[src/rtl/mux_sel_rr_arbiter_pkg.sv]
// Shared types and the round-robin search for the 8-way select arbiter.
package mux_sel_rr_arbiter_pkg;

  localparam int N_REQ = 8;
  localparam int SEL_W = 3;

  typedef enum logic {
    IDLE  = 1'b0,
    GRANT = 1'b1
  } arb_state_e;

  // Returns {found, index} of the first set request at or after start, wrapping.
  // Scanning from the far end down lets the nearest hit win the last assignment.
  function automatic logic [SEL_W:0] rr_pick(input logic [N_REQ-1:0] req,
                                             input logic [SEL_W-1:0] start);
    logic [SEL_W:0]   res;
    logic [SEL_W-1:0] idx;
    res = '0;
    for (int i = N_REQ - 1; i >= 0; i--) begin
      idx = start + SEL_W'(i);
      if (req[idx]) res = {1'b1, idx};
    end
    return res;
  endfunction

endpackage

[src/rtl/mux_8x1.sv]
// Plain 8-to-1 single-bit multiplexer.
module mux_8x1 (
  input  logic [7:0] i,
  input  logic [2:0] s,
  output logic       y
);

  assign y = i[s];

endmodule

[src/rtl/mux_sel_rr_arbiter.sv]
// Round-robin arbiter with bounded bursts; the granted requester's data bit
// is steered to y through an 8:1 mux.
module mux_sel_rr_arbiter
  import mux_sel_rr_arbiter_pkg::*;
#(
  parameter int BURST_MAX = 4
) (
  input  logic             clk,
  input  logic             rst_n,
  input  logic [N_REQ-1:0] req,
  input  logic [N_REQ-1:0] d,
  output logic [N_REQ-1:0] gnt,
  output logic [SEL_W-1:0] s,
  output logic             valid,
  output logic             y
);

  localparam logic [3:0] BURST_LIM = 4'(BURST_MAX);

  arb_state_e       state_p0, state_nxt;
  logic [SEL_W-1:0] ptr_p0, ptr_nxt;
  logic [3:0]       cnt_p0, cnt_nxt;
  logic [SEL_W-1:0] s_nxt;
  logic [N_REQ-1:0] gnt_nxt;
  logic [SEL_W-1:0] start;
  logic [SEL_W:0]   pick;
  logic             rearb;
  logic             raw;

  assign pick = rr_pick(req, start);

  always_comb begin
    state_nxt = state_p0;
    ptr_nxt   = ptr_p0;
    cnt_nxt   = cnt_p0;
    s_nxt     = s;
    start     = ptr_p0;
    rearb     = 1'b0;

    if (state_p0 == IDLE) begin
      rearb = 1'b1;
    end else if (req[s] && (cnt_p0 < BURST_LIM)) begin
      cnt_nxt = cnt_p0 + 4'd1;
    end else begin
      // Burst spent or holder dropped: search starts just past the holder.
      start = s + SEL_W'(1);
      rearb = 1'b1;
    end

    if (rearb) begin
      if (pick[SEL_W]) begin
        state_nxt = GRANT;
        s_nxt     = pick[SEL_W-1:0];
        cnt_nxt   = 4'd1;
        ptr_nxt   = pick[SEL_W-1:0] + SEL_W'(1);
      end else begin
        state_nxt = IDLE;
        s_nxt     = '0;
        cnt_nxt   = '0;
      end
    end

    gnt_nxt = (state_nxt == GRANT) ? (N_REQ'(1) << s_nxt) : '0;
  end

  always_ff @(posedge clk or negedge rst_n) begin
    if (!rst_n) begin
      state_p0 <= IDLE;
      ptr_p0   <= '0;
      cnt_p0   <= '0;
      s        <= '0;
      gnt      <= '0;
    end else begin
      state_p0 <= state_nxt;
      ptr_p0   <= ptr_nxt;
      cnt_p0   <= cnt_nxt;
      s        <= s_nxt;
      gnt      <= gnt_nxt;
    end
  end

  assign valid = (state_p0 == GRANT);

  mux_8x1 u_mux (
    .i (d),
    .s (s),
    .y (raw)
  );

  assign y = raw & valid;

endmodule

[config.mk]
export PLATFORM = asap7
export DESIGN_NAME = mux_sel_rr_arbiter
export DESIGN_NICKNAME = d
export VERILOG_FILES = /design/src/rtl/mux_sel_rr_arbiter_pkg.sv /design/src/rtl/mux_8x1.sv /design/src/rtl/mux_sel_rr_arbiter.sv
export SDC_FILE = /design/constraint.sdc
export NUM_CORES = 1
export LEC_CHECK = 0
export BUFFER_PORTS_ARGS = -buffer_cell BUFx2_ASAP7_75t_R
export CAP_MARGIN = 10
export CORE_ASPECT_RATIO = 0.6
export CORE_MARGIN = 1
export CORE_UTILIZATION = 45
export CORNER = WC
export DETAILED_ROUTE_END_ITERATION = 8
export PLACE_DENSITY = 0.65
export SKIP_CTS_REPAIR_TIMING = 1
export SLEW_MARGIN = 20
export SYNTH_ARGS = -nofsm -noshare
export SYNTH_HDL_FRONTEND = slang
export SYNTH_SLANG_ARGS = --single-unit
[constraint.sdc]
# times in ps, capacitances in fF
create_clock -name clk -period 1985 [get_ports clk]
set_input_delay 198.5 -clock clk [delete_from_list [all_inputs] [get_ports clk]]
set_output_delay 198.5 -clock clk [all_outputs]
set_load 1 [all_outputs]
# [Yosys cells after proc, flatten, opt, wreduce, memory -nomap -nowiden]
# Cells that the tools add are included.
# Widths: inputs -> output; s select.
[classes] magnitude_cmp=10 shifts=1 addsub=10 bitwise=1 mux=41 reduce_logical=5
[op_table] op="$mux 4" count=11
[op_table] op="$lt 3x4->1 const B" count=9
[op_table] op="$bmux 1 s3" count=10
[op_table] op="$mux 1" count=15
[op_table] op="$add 3x3->3 const B" count=4
[op_table] op="$mux 3" count=4
[op_table] op="$add 3x1->3 const B" count=3
[op_table] op="$mux 8" count=1
[op_table] op="$shl 1x3->8 const A" count=1
[op_table] op="$add 3x2->3 const B" count=2
[op_table] op="$add 4x1->4 const B" count=1
[op_table] op="$lt 4x3->1 const B" count=1
[op_table] op="$reduce_and 2->1" count=2
[op_table] op="$reduce_bool 2->1" count=2
[op_table] op="$and 1x1->1" count=1
[op_table] op="$logic_and 1x1->1" count=1
[word_totals] word_cells=73 ff_bits=19 in_bits=18 out_inout_bits=13

# [Depth between registers and ports, before layout]
# Gate-level depths: netlist of the first run.
[logic_depth] word_depth=20 mapped_depth=18 depth_no_buf=14

# [Modules after synthesis]
# From an unflattened synthesis of the first run, not the netlist that was laid out.
[unflattened] cells_unflattened=317 hier_area_um2=37.237
[modules_own_cells] mod="mux_sel_rr_arbiter" seq_area_each_um2=6.823 instances=1 area_each_um2=35.692 cells_per_inst=299
[modules_own_cells] mod="mux_8x1" seq_area_each_um2=0.000 instances=1 area_each_um2=1.545 cells_per_inst=18

# [Least setup slack after synthesis of the first run]
# No wires, ideal clock.
[synth_path] kind="in2reg" startpoint="input port req[1]" endpoint="register gnt[2]" setup_time_ps=33.4 cell_stages=16 required_time_ps=1951.6 arrival_ps=825.3 slack_ps=1126.4 n_path_buf=2 path_cell_list="NOR2x1 > AO21x1 > AO221x1 > BUFx3 > OA21x2 > OAI21x1 > BUFx2 > XNOR2x2 > AND2x2 > OR4x1 > OR3x1 > NAND3x2 > AO31x2 > INVx4 > OR3x1 > INVx2"
[synth_via] elab_chain_cells=20 elab_cells_between_ends=44 classes_between="add/sub (7); shift (1); mux (35); reduce/logical (1)"
[synth_rtl] element="start, declared" line_no="mux_sel_rr_arbiter.sv:10" source="input logic [N_REQ-1:0] req,"
[synth_rtl] element="$bmux 1 s3" line_no="mux_sel_rr_arbiter.sv:42" source="end else if (req[s] && (cnt_p0 < BURST_LIM)) begin"
[synth_rtl] element="$mux 1 (not written as such)" line_no="mux_sel_rr_arbiter.sv:42"
[synth_rtl] element="$logic_and 1x1->1" line_no="mux_sel_rr_arbiter.sv:42"
[synth_rtl] element="$mux 3" line_no="mux_sel_rr_arbiter.sv:42"
[synth_rtl] element="$mux 3" line_no="mux_sel_rr_arbiter.sv:40" source="if (state_p0 == IDLE) begin"
[synth_rtl] element="$add 3x3->3" line_no="mux_sel_rr_arbiter_pkg.sv:20" source="idx = start + SEL_W'(i);"
[synth_rtl] element="$bmux 1 s3" line_no="mux_sel_rr_arbiter_pkg.sv:21" source="if (req[idx]) res = {1'b1, idx};"
[synth_rtl] element="$mux 1 (not written as such)" line_no="mux_sel_rr_arbiter_pkg.sv:21"
[synth_rtl] element="$mux 4 (8 in series)" line_no="mux_sel_rr_arbiter_pkg.sv:21"
[synth_rtl] element="$mux 3" line_no="mux_sel_rr_arbiter.sv:51" source="if (pick[SEL_W]) begin"
[synth_rtl] element="$mux 3 (*)" line_no="mux_sel_rr_arbiter.sv:50" source="if (rearb) begin"
[synth_rtl] element="via s_nxt[0]" line_no="mux_sel_rr_arbiter.sv:23" source="logic [SEL_W-1:0] s_nxt;"
[synth_rtl] element="$shl 1x3->8 (*)" line_no="mux_sel_rr_arbiter.sv:63" source="gnt_nxt = (state_nxt == GRANT) ? (N_REQ'(1) << s_nxt) : '0;"
[synth_rtl] element="$mux 8 (*)" line_no="mux_sel_rr_arbiter.sv:63"
[synth_rtl] element="via gnt_nxt[2]" line_no="mux_sel_rr_arbiter.sv:24" source="logic [N_REQ-1:0] gnt_nxt;"
[synth_rtl] element="end signal, assigned" line_no="mux_sel_rr_arbiter.sv:78" source="gnt <= gnt_nxt;"
[synth_rtl] element="end, declared" line_no="mux_sel_rr_arbiter.sv:12" source="output logic [N_REQ-1:0] gnt,"
# The timed path passes the listed nets; every way through them passes the cells marked *. The select of a mux whose other input is x is not followed.
# A chain may end at the register's enable or synchronous reset.

# [Final worst setup path of the first run]
[layout_path] startpoint="register s[1]" endpoint="register gnt[2]"
[layout_via] elab_chain_cells=20 elab_cells_between_ends=45 classes_between="add/sub (8); shift (1); mux (35); reduce/logical (1)"
[layout_rtl] element="start, declared" line_no="mux_sel_rr_arbiter.sv:13" source="output logic [SEL_W-1:0] s,"
[layout_rtl] element="start signal, assigned" line_no="mux_sel_rr_arbiter.sv:77" source="s <= s_nxt;"
[layout_rtl] element="$bmux 1 s3" line_no="mux_sel_rr_arbiter.sv:42"
[layout_rtl] element="$mux 1 (not written as such)" line_no="mux_sel_rr_arbiter.sv:42"
[layout_rtl] element="$logic_and 1x1->1" line_no="mux_sel_rr_arbiter.sv:42"
[layout_rtl] element="$mux 3" line_no="mux_sel_rr_arbiter.sv:42"
[layout_rtl] element="$mux 3" line_no="mux_sel_rr_arbiter.sv:40"
[layout_rtl] element="$add 3x3->3" line_no="mux_sel_rr_arbiter_pkg.sv:20"
[layout_rtl] element="$bmux 1 s3" line_no="mux_sel_rr_arbiter_pkg.sv:21"
[layout_rtl] element="$mux 1 (not written as such)" line_no="mux_sel_rr_arbiter_pkg.sv:21"
[layout_rtl] element="$mux 4 (8 in series)" line_no="mux_sel_rr_arbiter_pkg.sv:21"
[layout_rtl] element="$mux 3" line_no="mux_sel_rr_arbiter.sv:51"
[layout_rtl] element="$mux 3 (*)" line_no="mux_sel_rr_arbiter.sv:50"
[layout_rtl] element="via s_nxt[0]" line_no="mux_sel_rr_arbiter.sv:23"
[layout_rtl] element="$shl 1x3->8 (*)" line_no="mux_sel_rr_arbiter.sv:63"
[layout_rtl] element="$mux 8 (*)" line_no="mux_sel_rr_arbiter.sv:63"
[layout_rtl] element="via gnt_nxt[2]" line_no="mux_sel_rr_arbiter.sv:24"
# Marked as above.

==> impl_metrics.xml, run 1 <==
<?xml version="1.0" encoding="UTF-8"?>
<metrics>
  <group name="outcome">
    <metric name="outcome" unit="">finished clean</metric>
  </group>
  <group name="clocking">
    <metric name="clock_buffer_depth" unit="">2</metric>
    <metric name="cts_htree_levels" unit="">1</metric>
    <metric name="path_clk_slew" unit="ps">30</metric>
    <metric name="numCtsBuffers" unit="">3</metric>
    <metric name="clock-root-buffer" unit="">BUFx4</metric>
    <metric name="cts_tree" unit="">done</metric>
    <metric name="clock_sink_count" unit="">18</metric>
    <metric name="clk_latency" unit="ps">72</metric>
  </group>
  <group name="layout">
    <metric name="final_core_util" unit="%">49.14</metric>
    <metric name="fin_nets" unit="">374</metric>
    <metric name="final_layout_size_suffix_gt1_share" unit="%">37.29</metric>
    <metric name="syn2layout_area_growth" unit="%">6.842</metric>
    <metric name="stdcell_count" unit="">406</metric>
    <metric name="antenna_cells" unit="">0</metric>
  </group>
  <group name="synthesis">
    <metric name="ys_async_sr_fraction" unit="%">100.0</metric>
    <metric name="synth_xor_area_share" unit="%">3.459</metric>
    <metric name="post_synth_fa_ha_maj_area_fraction" unit="%">0</metric>
    <metric name="synth_compound_area_share" unit="%">40.67</metric>
    <metric name="basic_gate_share_of_the_synthesized_area_counting_and_or_nand_and_nor_cells" unit="%">28.16</metric>
    <metric name="dominant_combinational_cell_family_by_area_after_synthesis" unit="">compound AO/OA/AOI/OAI gates</metric>
    <metric name="synth.area.top_cells" unit="">DFFASRHQNx1, AO21x1, AND2x2</metric>
    <metric name="mappedNetlistArea" unit="um2">38.36</metric>
    <metric name="yosys_warnings" unit="">1</metric>
    <metric name="synth_cell_types" unit="">45</metric>
    <metric name="cell_taking_the_most_area_after_synthesis" unit="">DFFASRHQNx1</metric>
    <metric name="synth.avg_cell_area" unit="um2">0.1177</metric>
    <metric name="synth_seq_area_share" unit="%">17.79</metric>
    <metric name="postSynthCellCount" unit="">326</metric>
    <metric name="synth.top_cell.area_share" unit="%">17.79</metric>
    <metric name="synth_flop_cell" unit="">DFFASRHQNx1</metric>
    <metric name="seq_cells_post_synth" unit="">18</metric>
  </group>
  <group name="die">
    <metric name="die_h" unit="um">9.151</metric>
    <metric name="ios" unit="">31</metric>
    <metric name="die_width" unit="um">13.92</metric>
    <metric name="die_area" unit="um2">127.4</metric>
    <metric name="initial_utilization" unit="%">46.00</metric>
    <metric name="floorplan_core_area" unit="um2">83.40</metric>
    <metric name="std_cell_rows" unit="">26</metric>
  </group>
  <group name="sta">
    <metric name="max_slew.worst_pin.slew" unit="ps">243.3</metric>
    <metric name="maxClockFrequency" unit="MHz">1037</metric>
    <metric name="finClkSkew" unit="ps">3.448</metric>
    <metric name="timing.final.max_slew_violations" unit="">0</metric>
    <metric name="final.setup.tns" unit="ps">0</metric>
    <metric name="finalWorstPathRequiredPeriod" unit="ps">964.5</metric>
    <metric name="timing.final.crit_share" unit="%">48.59</metric>
    <metric name="grt_setup_unrepaired" unit="">no</metric>
    <metric name="setup_viol" unit="">0</metric>
    <metric name="timing.final.hold_violations" unit="">0</metric>
    <metric name="slew-limit-headroom" unit="%">23.98</metric>
  </group>
  <group name="place">
    <metric name="numPlacedInstances" unit="">403</metric>
    <metric name="port_buffers" unit="">30</metric>
    <metric name="place_congestion" unit="">0.5512</metric>
    <metric name="dp_hpwl" unit="um">675.9</metric>
  </group>
  <group name="critical_path">
    <metric name="crit_path_max_fanout" unit="">17</metric>
    <metric name="start_kind" unit="">flip-flop</metric>
    <metric name="worstPathArrival" unit="ps">1009</metric>
    <metric name="worst_setup_path_end_kind" unit="">flip-flop</metric>
    <metric name="path_class" unit="">flip-flop to flip-flop</metric>
    <metric name="cp.required" unit="ps">2030</metric>
  </group>
  <group name="routing">
    <metric name="drcViolationCount" unit="">0</metric>
    <metric name="wl" unit="um">853</metric>
    <metric name="detailedRoute.firstPassIterationCount" unit="">4</metric>
    <metric name="antenna_left" unit="">0</metric>
    <metric name="routedWlPerCell" unit="um">2.101</metric>
    <metric name="routed-via-count" unit="">3205</metric>
    <metric name="avgViaCountPerCell" unit="">7.894</metric>
    <metric name="drt_first_iter_violations" unit="">83</metric>
  </group>
  <group name="job">
    <metric name="drv_cap" unit="">0</metric>
  </group>
  <group name="global_routing">
    <metric name="grt_remaining_overflow" unit="">0</metric>
    <metric name="grt_usage" unit="%">7.968</metric>
    <metric name="wire_length_of_the_first_global_routing_pass" unit="um">1343</metric>
    <metric name="grt_pass1_vias" unit="">2668</metric>
    <metric name="largest_net_degree_at_the_start_of_global_routing" unit="">22</metric>
  </group>
  <group name="worst_hold_path">
    <metric name="hp-class" unit="">flip-flop to flip-flop</metric>
  </group>
</metrics>
[worst max-delay path: stages, from the launching register on]
cell and delay, ps:
DFFASRHQNx1 180, NOR2x1 49, OA211x2 75, AOI21x1 78, AO21x1 58, OA21x2 85, XNOR2x1 57, AND3x1 67
OR4x1 49, OA211x2 56, AO21x1 45, AO31x2 51, INVx4 19, OR3x1 47, INVx2 12
[registers in the layout, indices dropped and copies added, names as in the netlist]
name,cells
valid,1
gnt,8
ptr_p0,3
s,3
cnt_p0,3
[Yosys cell counts (5+ instances only)]
master        n
AO221x1       9
OR3x1        18
DFFASRHQNx1  18
NAND2x1      17
AND2x2       29
OA211x2      11
OR4x1         8
OAI21x1       6
AND3x1       11
OR2x2         8
INVx1        25
BUFx2        11
OA21x2       19
AOI221x1      5
AOI21x1       5
AO32x1        5
NOR2x1       12
AO22x1       11
BUFx6f        5
BUFx3         5
AO21x1       42
[cell families (layout without fill, tap and decap cells)]
family	Yosys count	after routing
buffers and inverters	55	66
AND/OR/NAND/NOR	115	115
other	1	18
XOR/XNOR	8	8
AO/OA/AOI/OAI	129	129
flip-flops	18	18
[final cells by class]
type / instances / area [um2]
fill: 467 / 42.41
clock buffer: 3 / 0.3062
inverter: 32 / 1.560
multi-input combinational: 252 / 27.73
tie: 18 / 0.7873
tap: 52 / 1.516
timing repair buffer: 31 / 2.260
sequential: 18 / 6.823
[metrics by stage]
stage,area (um2),setup slack (ps),hold slack (ps)
3_5_place_dp,40.68,987.4,106.8
4_1_cts,40.98,1028,108.4
2_1_floorplan,39.10,1126,99.97
6_report,40.98,1020,109.6
3_3_place_gp,40.68,996.5,110.0
5_1_grt,40.98,995.2,112.9
[per-layer routing]
| layer | wire length [um] | GRT usage [%] | share of wire [%] |
|---|---|---|---|
| M5 | 7 | 0.6872 | 0.82 |
| M3 | 345 | 13.02 | 40 |
| M7 | 0 | 0 | 0 |
| M6 | 0 | 0 | 0 |
| M2 | 393 | 22.94 | 46 |
| M4 | 107 | 2.213 | 13 |
[cells in the final DEF, fill, tap and decap left out, drive strengths merged, types with 11 or more instances in the layout]
cell type,count
AO21,43
BUF,34
INV,32
AND2,30
OA21,19
OR3,18
DFFASRHQN,18
TIEHI,18
NAND2,17
AND3,16
NOR2,12
OA211,11
AO22,11
[path summary, 6_finish.rpt]
kind | slack (ps) | cells after the start | end | from
worst min-delay path | 110 | 2 | cnt_p0[2] | cnt_p0[2]
worst max-delay path | 1020 | 14 | gnt[2] | s[1]
worst max register to register | 1020 | 14 | gnt[2] | s[1]
min in group asynchronous | 136 | 1 | gnt[1] | rst_n
max in group asynchronous | 1819 | 1 | ptr_p0[1] | rst_n
worst min register to register | 110 | 2 | cnt_p0[2] | cnt_p0[2]
Power of run 1 is left out: the tool's default activity adds up to more than one toggle a clock period on the data nets, which glitch-free logic cannot reach.
==> inputs of run 2 (changes only) <==
- clock period: 1985 -> 1005 ps (I/O delays scaled with it)
==> impl_metrics.xml, run 2 (same netlist as run 1, synthesis figures left out) <==
<?xml version="1.0" encoding="UTF-8"?>
<metrics>
  <group name="outcome">
    <metric name="outcome" unit="">finished clean</metric>
  </group>
  <group name="critical_path">
    <metric name="reg2reg_from" unit="">s[0]</metric>
    <metric name="crit_path_max_fanout" unit="">14</metric>
    <metric name="start_kind" unit="">flip-flop</metric>
    <metric name="cp_top_family" unit="">simple AND/OR/NAND/NOR gates</metric>
    <metric name="timing.critical_path.slowest_stage_cell" unit="">DFFASRHQNx1</metric>
    <metric name="worst_setup_path_end_kind" unit="">flip-flop</metric>
    <metric name="cp.required" unit="ps">1051</metric>
    <metric name="critical-path-max-stage-delay" unit="ps">155</metric>
    <metric name="timing.rr.end" unit="">gnt[2]</metric>
    <metric name="path_buf_inv" unit="">2</metric>
    <metric name="path_class" unit="">flip-flop to flip-flop</metric>
    <metric name="reg2reg_setup_slack" unit="ps">99</metric>
    <metric name="reg2reg_depth" unit="">14</metric>
    <metric name="worstPathArrival" unit="ps">951</metric>
    <metric name="path_cells" unit="">NAND2x1 &gt; OA211x2 &gt; AOI21x1 &gt; AO21x1 &gt; NAND2x1 &gt; OR4x1 &gt; AND3x2 &gt; OR4x1 &gt; OR3x1 &gt; NAND3x2 &gt; AO31x2 &gt; INVx4 &gt; OR3x1 &gt; INVx2</metric>
  </group>
  <group name="die">
    <metric name="floorplan_core_area" unit="um2">83.40</metric>
    <metric name="initial_utilization" unit="%">46.00</metric>
    <metric name="die_area" unit="um2">127.4</metric>
    <metric name="die_h" unit="um">9.151</metric>
    <metric name="die_width" unit="um">13.92</metric>
    <metric name="std_cell_rows" unit="">26</metric>
    <metric name="ios" unit="">31</metric>
  </group>
  <group name="layout">
    <metric name="fillCellCount" unit="">474</metric>
    <metric name="final_layout_size_suffix_gt1_share" unit="%">38.50</metric>
    <metric name="layout_common_cells" unit="">AO21x1, BUFx2, AND2x2</metric>
    <metric name="syn2layout_area_growth" unit="%">8.438</metric>
    <metric name="fin_nets" unit="">380</metric>
    <metric name="largest_reg_flops" unit="">8</metric>
    <metric name="mostFrequentLayoutCell" unit="">AO21x1</metric>
    <metric name="antenna_cells" unit="">0</metric>
    <metric name="largest_register" unit="">gnt</metric>
  </group>
  <group name="place">
    <metric name="port_buffers" unit="">30</metric>
    <metric name="dp_hpwl" unit="um">678.2</metric>
    <metric name="place_congestion" unit="">0.5403</metric>
  </group>
  <group name="sta">
    <metric name="timing.final.max_slew_violations" unit="">0</metric>
    <metric name="fin_hold_ws" unit="ps">37.49</metric>
    <metric name="maxClockFrequency" unit="MHz">1104</metric>
    <metric name="timing.final.crit_share" unit="%">90.11</metric>
    <metric name="slew-limit-headroom" unit="%">48.99</metric>
    <metric name="grt_setup_unrepaired" unit="">no</metric>
    <metric name="setup_viol" unit="">0</metric>
    <metric name="final.setup.tns" unit="ps">0</metric>
    <metric name="finClkSkew" unit="ps">3.816</metric>
    <metric name="timing.final.hold_violations" unit="">0</metric>
    <metric name="max_slew.worst_pin.slew" unit="ps">163.2</metric>
    <metric name="finalWorstPathRequiredPeriod" unit="ps">905.6</metric>
  </group>
  <group name="global_routing">
    <metric name="groute.layer.m2.usage" unit="%">22.66</metric>
    <metric name="wire_length_of_the_first_global_routing_pass" unit="um">1340</metric>
    <metric name="gr-max-usage-layer" unit="">M2</metric>
    <metric name="grt_usage" unit="%">7.906</metric>
    <metric name="grt_remaining_overflow" unit="">0</metric>
    <metric name="globalRoutem4Util" unit="%">2.120</metric>
    <metric name="gr_util_m3" unit="%">12.82</metric>
    <metric name="grt_pass1_vias" unit="">2745</metric>
    <metric name="largest_net_degree_at_the_start_of_global_routing" unit="">20</metric>
  </group>
  <group name="clocking">
    <metric name="cts_tree" unit="">done</metric>
    <metric name="clock-root-buffer" unit="">BUFx4</metric>
    <metric name="numCtsBuffers" unit="">3</metric>
    <metric name="clk_latency" unit="ps">73</metric>
    <metric name="clock_buffer_depth" unit="">2</metric>
    <metric name="clock_sink_count" unit="">18</metric>
    <metric name="path_clk_slew" unit="ps">31</metric>
    <metric name="cts_htree_levels" unit="">1</metric>
  </group>
  <group name="routing">
    <metric name="drt_first_iter_violations" unit="">82</metric>
    <metric name="wl" unit="um">845</metric>
    <metric name="antenna_left" unit="">0</metric>
    <metric name="detailedRoute.firstPassIterationCount" unit="">3</metric>
    <metric name="drcViolationCount" unit="">0</metric>
    <metric name="routed-via-count" unit="">3213</metric>
    <metric name="routedWlPerCell" unit="um">2.046</metric>
    <metric name="avgViaCountPerCell" unit="">7.780</metric>
  </group>
  <group name="job">
    <metric name="drv_cap" unit="">0</metric>
  </group>
  <group name="worst_hold_path">
    <metric name="hp-class" unit="">input port to asynchronous set/reset pin</metric>
  </group>
</metrics>
[run 2: changes by cell type in the layout (fill, tap and decap cells not counted), sizes merged]
cell	change
BUF	+7
[run 2: cell type report]
| cell class | instances | area (um2) | area share, % |
|---|---|---|---|
| repair buffers | 37 | 2.697 | 6.484 |
| multi-input cells | 252 | 27.73 | 66.67 |
| tie cells | 18 | 0.7873 | 1.893 |
| inverters | 32 | 1.560 | 3.750 |
| well taps | 52 | 1.516 | 3.645 |
| flip-flops and latches | 18 | 6.823 | 16.40 |
| clock buffers | 4 | 0.4811 | 1.157 |
[run 2: metrics by stage]
stage / cell area (um2) / setup slack, ps / utilization (%) / instances
global route: 41.60 / 74.24 / 49.88 / 413
global placement: 41.12 / 112.2 / 49.30 / 409
detailed placement: 41.12 / 112.0 / 49.30 / 409
floorplan: 39.10 / 221.6 / - / 343
finish: 41.60 / 99.41 / 49.88 / 413
CTS: 41.60 / 107.5 / 49.88 / 413
[run 2: worst register-to-register path, stage by stage (launching register included)]
cell	delay, ps
DFFASRHQNx1	155
NAND2x1	28
OA211x2	69
AOI21x1	79
AO21x1	65
NAND2x1	52
OR4x1	84
AND3x2	44
OR4x1	73
OR3x1	61
NAND3x2	35
AO31x2	53
INVx4	21
OR3x1	48
INVx2	12
[run 2: how the worst max path moves through the flow]
stage,to,start,depth (start not counted),slack (ps)
4_1_cts,gnt[2],s[0],14,108
5_1_grt,gnt[2],s[0],14,74
3_5_place_dp,gnt[2],s[0],14,112
3_3_place_gp,gnt[2],s[1],14,112
6_report,gnt[2],s[0],14,99
2_1_floorplan,gnt[2],s[0],17,222
[run 2: routing by layer]
| metal | vias up | routed length [um] |
|---|---|---|
| M1 | 1238 | - |
| M6 | 0 | 0 |
| M2 | 1751 | 385 |
| M5 | 0 | 10 |
| M4 | 13 | 100 |
| M3 | 211 | 348 |
| M7 | - | 0 |
Power of run 2 is left out for the same reason.
==> inputs of run 3 (changes only) <==
- PLACE_DENSITY: 0.65 -> 0.66
- SYNTH_HIERARCHICAL: not set -> 1
- SYNTH_MINIMUM_KEEP_SIZE: not set -> 0
==> impl_metrics.xml, run 3 <==
<?xml version="1.0" encoding="UTF-8"?>
<metrics>
  <group name="sta">
    <metric name="grt_setup_unrepaired" unit="">no</metric>
    <metric name="maxClockFrequency" unit="MHz">1069</metric>
    <metric name="timing.final.hold_violations" unit="">0</metric>
    <metric name="slew-limit-headroom" unit="%">37.55</metric>
    <metric name="finClkSkew" unit="ps">4.782</metric>
    <metric name="timing.final.max_slew_violations" unit="">0</metric>
    <metric name="max_slew.worst_pin.slew" unit="ps">199.8</metric>
    <metric name="finalWorstPathRequiredPeriod" unit="ps">935.2</metric>
    <metric name="timing.final.crit_share" unit="%">93.05</metric>
    <metric name="final.setup.tns" unit="ps">0</metric>
    <metric name="setup_viol" unit="">0</metric>
  </group>
  <group name="job">
    <metric name="drv_cap" unit="">0</metric>
  </group>
  <group name="synthesis">
    <metric name="synth_seq_area_share" unit="%">18.32</metric>
    <metric name="synth.avg_cell_area" unit="um2">0.1175</metric>
    <metric name="synth_flop_cell" unit="">DFFASRHQNx1</metric>
    <metric name="postSynthCellCount" unit="">317</metric>
    <metric name="synth.top_cell.area_share" unit="%">18.32</metric>
    <metric name="dominant_combinational_cell_family_by_area_after_synthesis" unit="">simple AND/OR/NAND/NOR gates</metric>
    <metric name="post_synth_fa_ha_maj_area_fraction" unit="%">0</metric>
    <metric name="basic_gate_share_of_the_synthesized_area_counting_and_or_nand_and_nor_cells" unit="%">35.36</metric>
    <metric name="synth.area.top_cells" unit="">DFFASRHQNx1, AND2x2, AO21x1</metric>
    <metric name="synth_compound_area_share" unit="%">34.73</metric>
    <metric name="seq_cells_post_synth" unit="">18</metric>
    <metric name="mappedNetlistArea" unit="um2">37.24</metric>
    <metric name="synth_xor_area_share" unit="%">3.915</metric>
    <metric name="synthMostInstantiatedCell" unit="">AND2x2</metric>
    <metric name="yosys_warnings" unit="">33</metric>
    <metric name="ys_async_sr_fraction" unit="%">100.0</metric>
    <metric name="cell_taking_the_most_area_after_synthesis" unit="">DFFASRHQNx1</metric>
    <metric name="synth.cells.most_frequent" unit="">AND2x2, AO21x1, NAND2x1, INVx1, OA21x2</metric>
    <metric name="synth_cell_types" unit="">44</metric>
  </group>
  <group name="routing">
    <metric name="routedWlPerCell" unit="um">2.158</metric>
    <metric name="drt_first_iter_violations" unit="">146</metric>
    <metric name="drcViolationCount" unit="">0</metric>
    <metric name="antenna_left" unit="">0</metric>
    <metric name="detailedRoute.firstPassIterationCount" unit="">4</metric>
    <metric name="routed-via-count" unit="">3237</metric>
    <metric name="avgViaCountPerCell" unit="">7.973</metric>
    <metric name="wl" unit="um">876</metric>
  </group>
  <group name="clocking">
    <metric name="cts_htree_levels" unit="">1</metric>
    <metric name="clock_sink_count" unit="">18</metric>
    <metric name="path_clk_slew" unit="ps">30</metric>
    <metric name="clk_latency" unit="ps">73</metric>
    <metric name="numCtsBuffers" unit="">3</metric>
    <metric name="clock-root-buffer" unit="">BUFx4</metric>
    <metric name="cts_tree" unit="">done</metric>
    <metric name="clock_buffer_depth" unit="">2</metric>
  </group>
  <group name="place">
    <metric name="place_congestion" unit="">0.5919</metric>
    <metric name="dp_hpwl" unit="um">696</metric>
    <metric name="port_buffers" unit="">30</metric>
  </group>
  <group name="global_routing">
    <metric name="largest_net_degree_at_the_start_of_global_routing" unit="">19</metric>
    <metric name="wire_length_of_the_first_global_routing_pass" unit="um">1386</metric>
    <metric name="grt_usage" unit="%">8.625</metric>
    <metric name="grt_pass1_vias" unit="">2707</metric>
    <metric name="grt_remaining_overflow" unit="">0</metric>
  </group>
  <group name="die">
    <metric name="die_h" unit="um">9.046</metric>
    <metric name="ios" unit="">31</metric>
    <metric name="die_area" unit="um2">124.3</metric>
    <metric name="floorplan_core_area" unit="um2">78.73</metric>
    <metric name="std_cell_rows" unit="">25</metric>
    <metric name="die_width" unit="um">13.74</metric>
    <metric name="initial_utilization" unit="%">47.30</metric>
  </group>
  <group name="layout">
    <metric name="largest_register" unit="">gnt</metric>
    <metric name="final_layout_size_suffix_gt1_share" unit="%">40.17</metric>
    <metric name="fin_nets" unit="">375</metric>
    <metric name="layout_common_cells" unit="">AND2x2, BUFx2, AO21x1</metric>
    <metric name="largest_reg_flops" unit="">8</metric>
    <metric name="antenna_cells" unit="">0</metric>
    <metric name="syn2layout_area_growth" unit="%">9.594</metric>
    <metric name="mostFrequentLayoutCell" unit="">AND2x2</metric>
  </group>
  <group name="critical_path">
    <metric name="crit_path_max_fanout" unit="">14</metric>
    <metric name="cp_top_family" unit="">compound AO/OA/AOI/OAI gates</metric>
    <metric name="start_kind" unit="">flip-flop</metric>
    <metric name="path_buf_inv" unit="">2</metric>
    <metric name="reg2reg_setup_slack" unit="ps">70</metric>
    <metric name="cp.required" unit="ps">1050</metric>
    <metric name="reg2reg_depth" unit="">14</metric>
    <metric name="timing.rr.end" unit="">gnt[7]</metric>
    <metric name="worstPathArrival" unit="ps">981</metric>
    <metric name="timing.critical_path.slowest_stage_cell" unit="">DFFASRHQNx1</metric>
    <metric name="path_cells" unit="">INVx2 &gt; OAI21x1 &gt; AOI221x1 &gt; AND2x2 &gt; OR2x2 &gt; AOI221x1 &gt; AOI211x1 &gt; OR2x2 &gt; OR3x1 &gt; OA211x2 &gt; AND2x2 &gt; OA21x2 &gt; INVx4 &gt; AND2x4</metric>
    <metric name="path_class" unit="">flip-flop to flip-flop</metric>
    <metric name="worst_setup_path_end_kind" unit="">flip-flop</metric>
    <metric name="reg2reg_from" unit="">s[0]</metric>
    <metric name="critical-path-max-stage-delay" unit="ps">131</metric>
  </group>
  <group name="outcome">
    <metric name="outcome" unit="">finished clean</metric>
  </group>
  <group name="worst_hold_path">
    <metric name="hp-class" unit="">input port to asynchronous set/reset pin</metric>
  </group>
</metrics>
## run 3: worst max path at each step
stage	cells after the start	endpoint	from	slack, ps
3_5_place_dp	14	gnt[7]	s[0]	78
3_3_place_gp	14	gnt[2]	s[0]	105
4_1_cts	14	gnt[7]	s[0]	75
2_1_floorplan	16	gnt[6]	s[0]	197
6_report	14	gnt[7]	s[0]	70
5_1_grt	14	gnt[7]	s[0]	34
## run 3: cell families (layout without fill, tap and decap cells)
group                  count (synthesis)  count (layout)
other                                  1              18
flip-flops                            18              18
AO/OA/AOI/OAI                        107             107
AND/OR/NAND/NOR                      141             141
XOR/XNOR                               9               9
buffers and inverters                 41              63
## run 3: layout make-up
cell class,count,area (um2)
Inverter,24,1.152
Timing Repair Buffer,35,2.552
Fill cell,434,37.92
Clock buffer,4,0.4811
Tie cell,18,0.7873
Multi-Input combinational cell,257,27.56
Sequential cell,18,6.823
Tap cell,50,1.458
## run 3: layer usage
layer	global-route usage [%]	part of all wire (%)	wire [um]	up-vias
M1	-	-	-	1205
M2	24.42	42	370	1707
M3	14.58	41	356	312
M4	1.769	16	141	13
M5	0.7128	0.91	8	0
M6	0	0	0	0
M7	0	0	0	-
## run 3: stage by stage
step / hold WS [ps] / worst slack [ps] / util [%] / cell area [um2] / std cells
after global placement: 105.5 / 105.0 / 51.22 / 40.33 / 402
after detailed placement: 105.9 / 77.90 / 51.22 / 40.33 / 402
after global routing: 39.28 / 34.04 / 51.83 / 40.81 / 406
final: 39.35 / 69.83 / 51.83 / 40.81 / 406
after CTS: 38.79 / 74.89 / 51.83 / 40.81 / 406
after floorplan: 72.25 / 196.6 / - / 37.98 / 334
Power of run 3 is left out for the same reason.
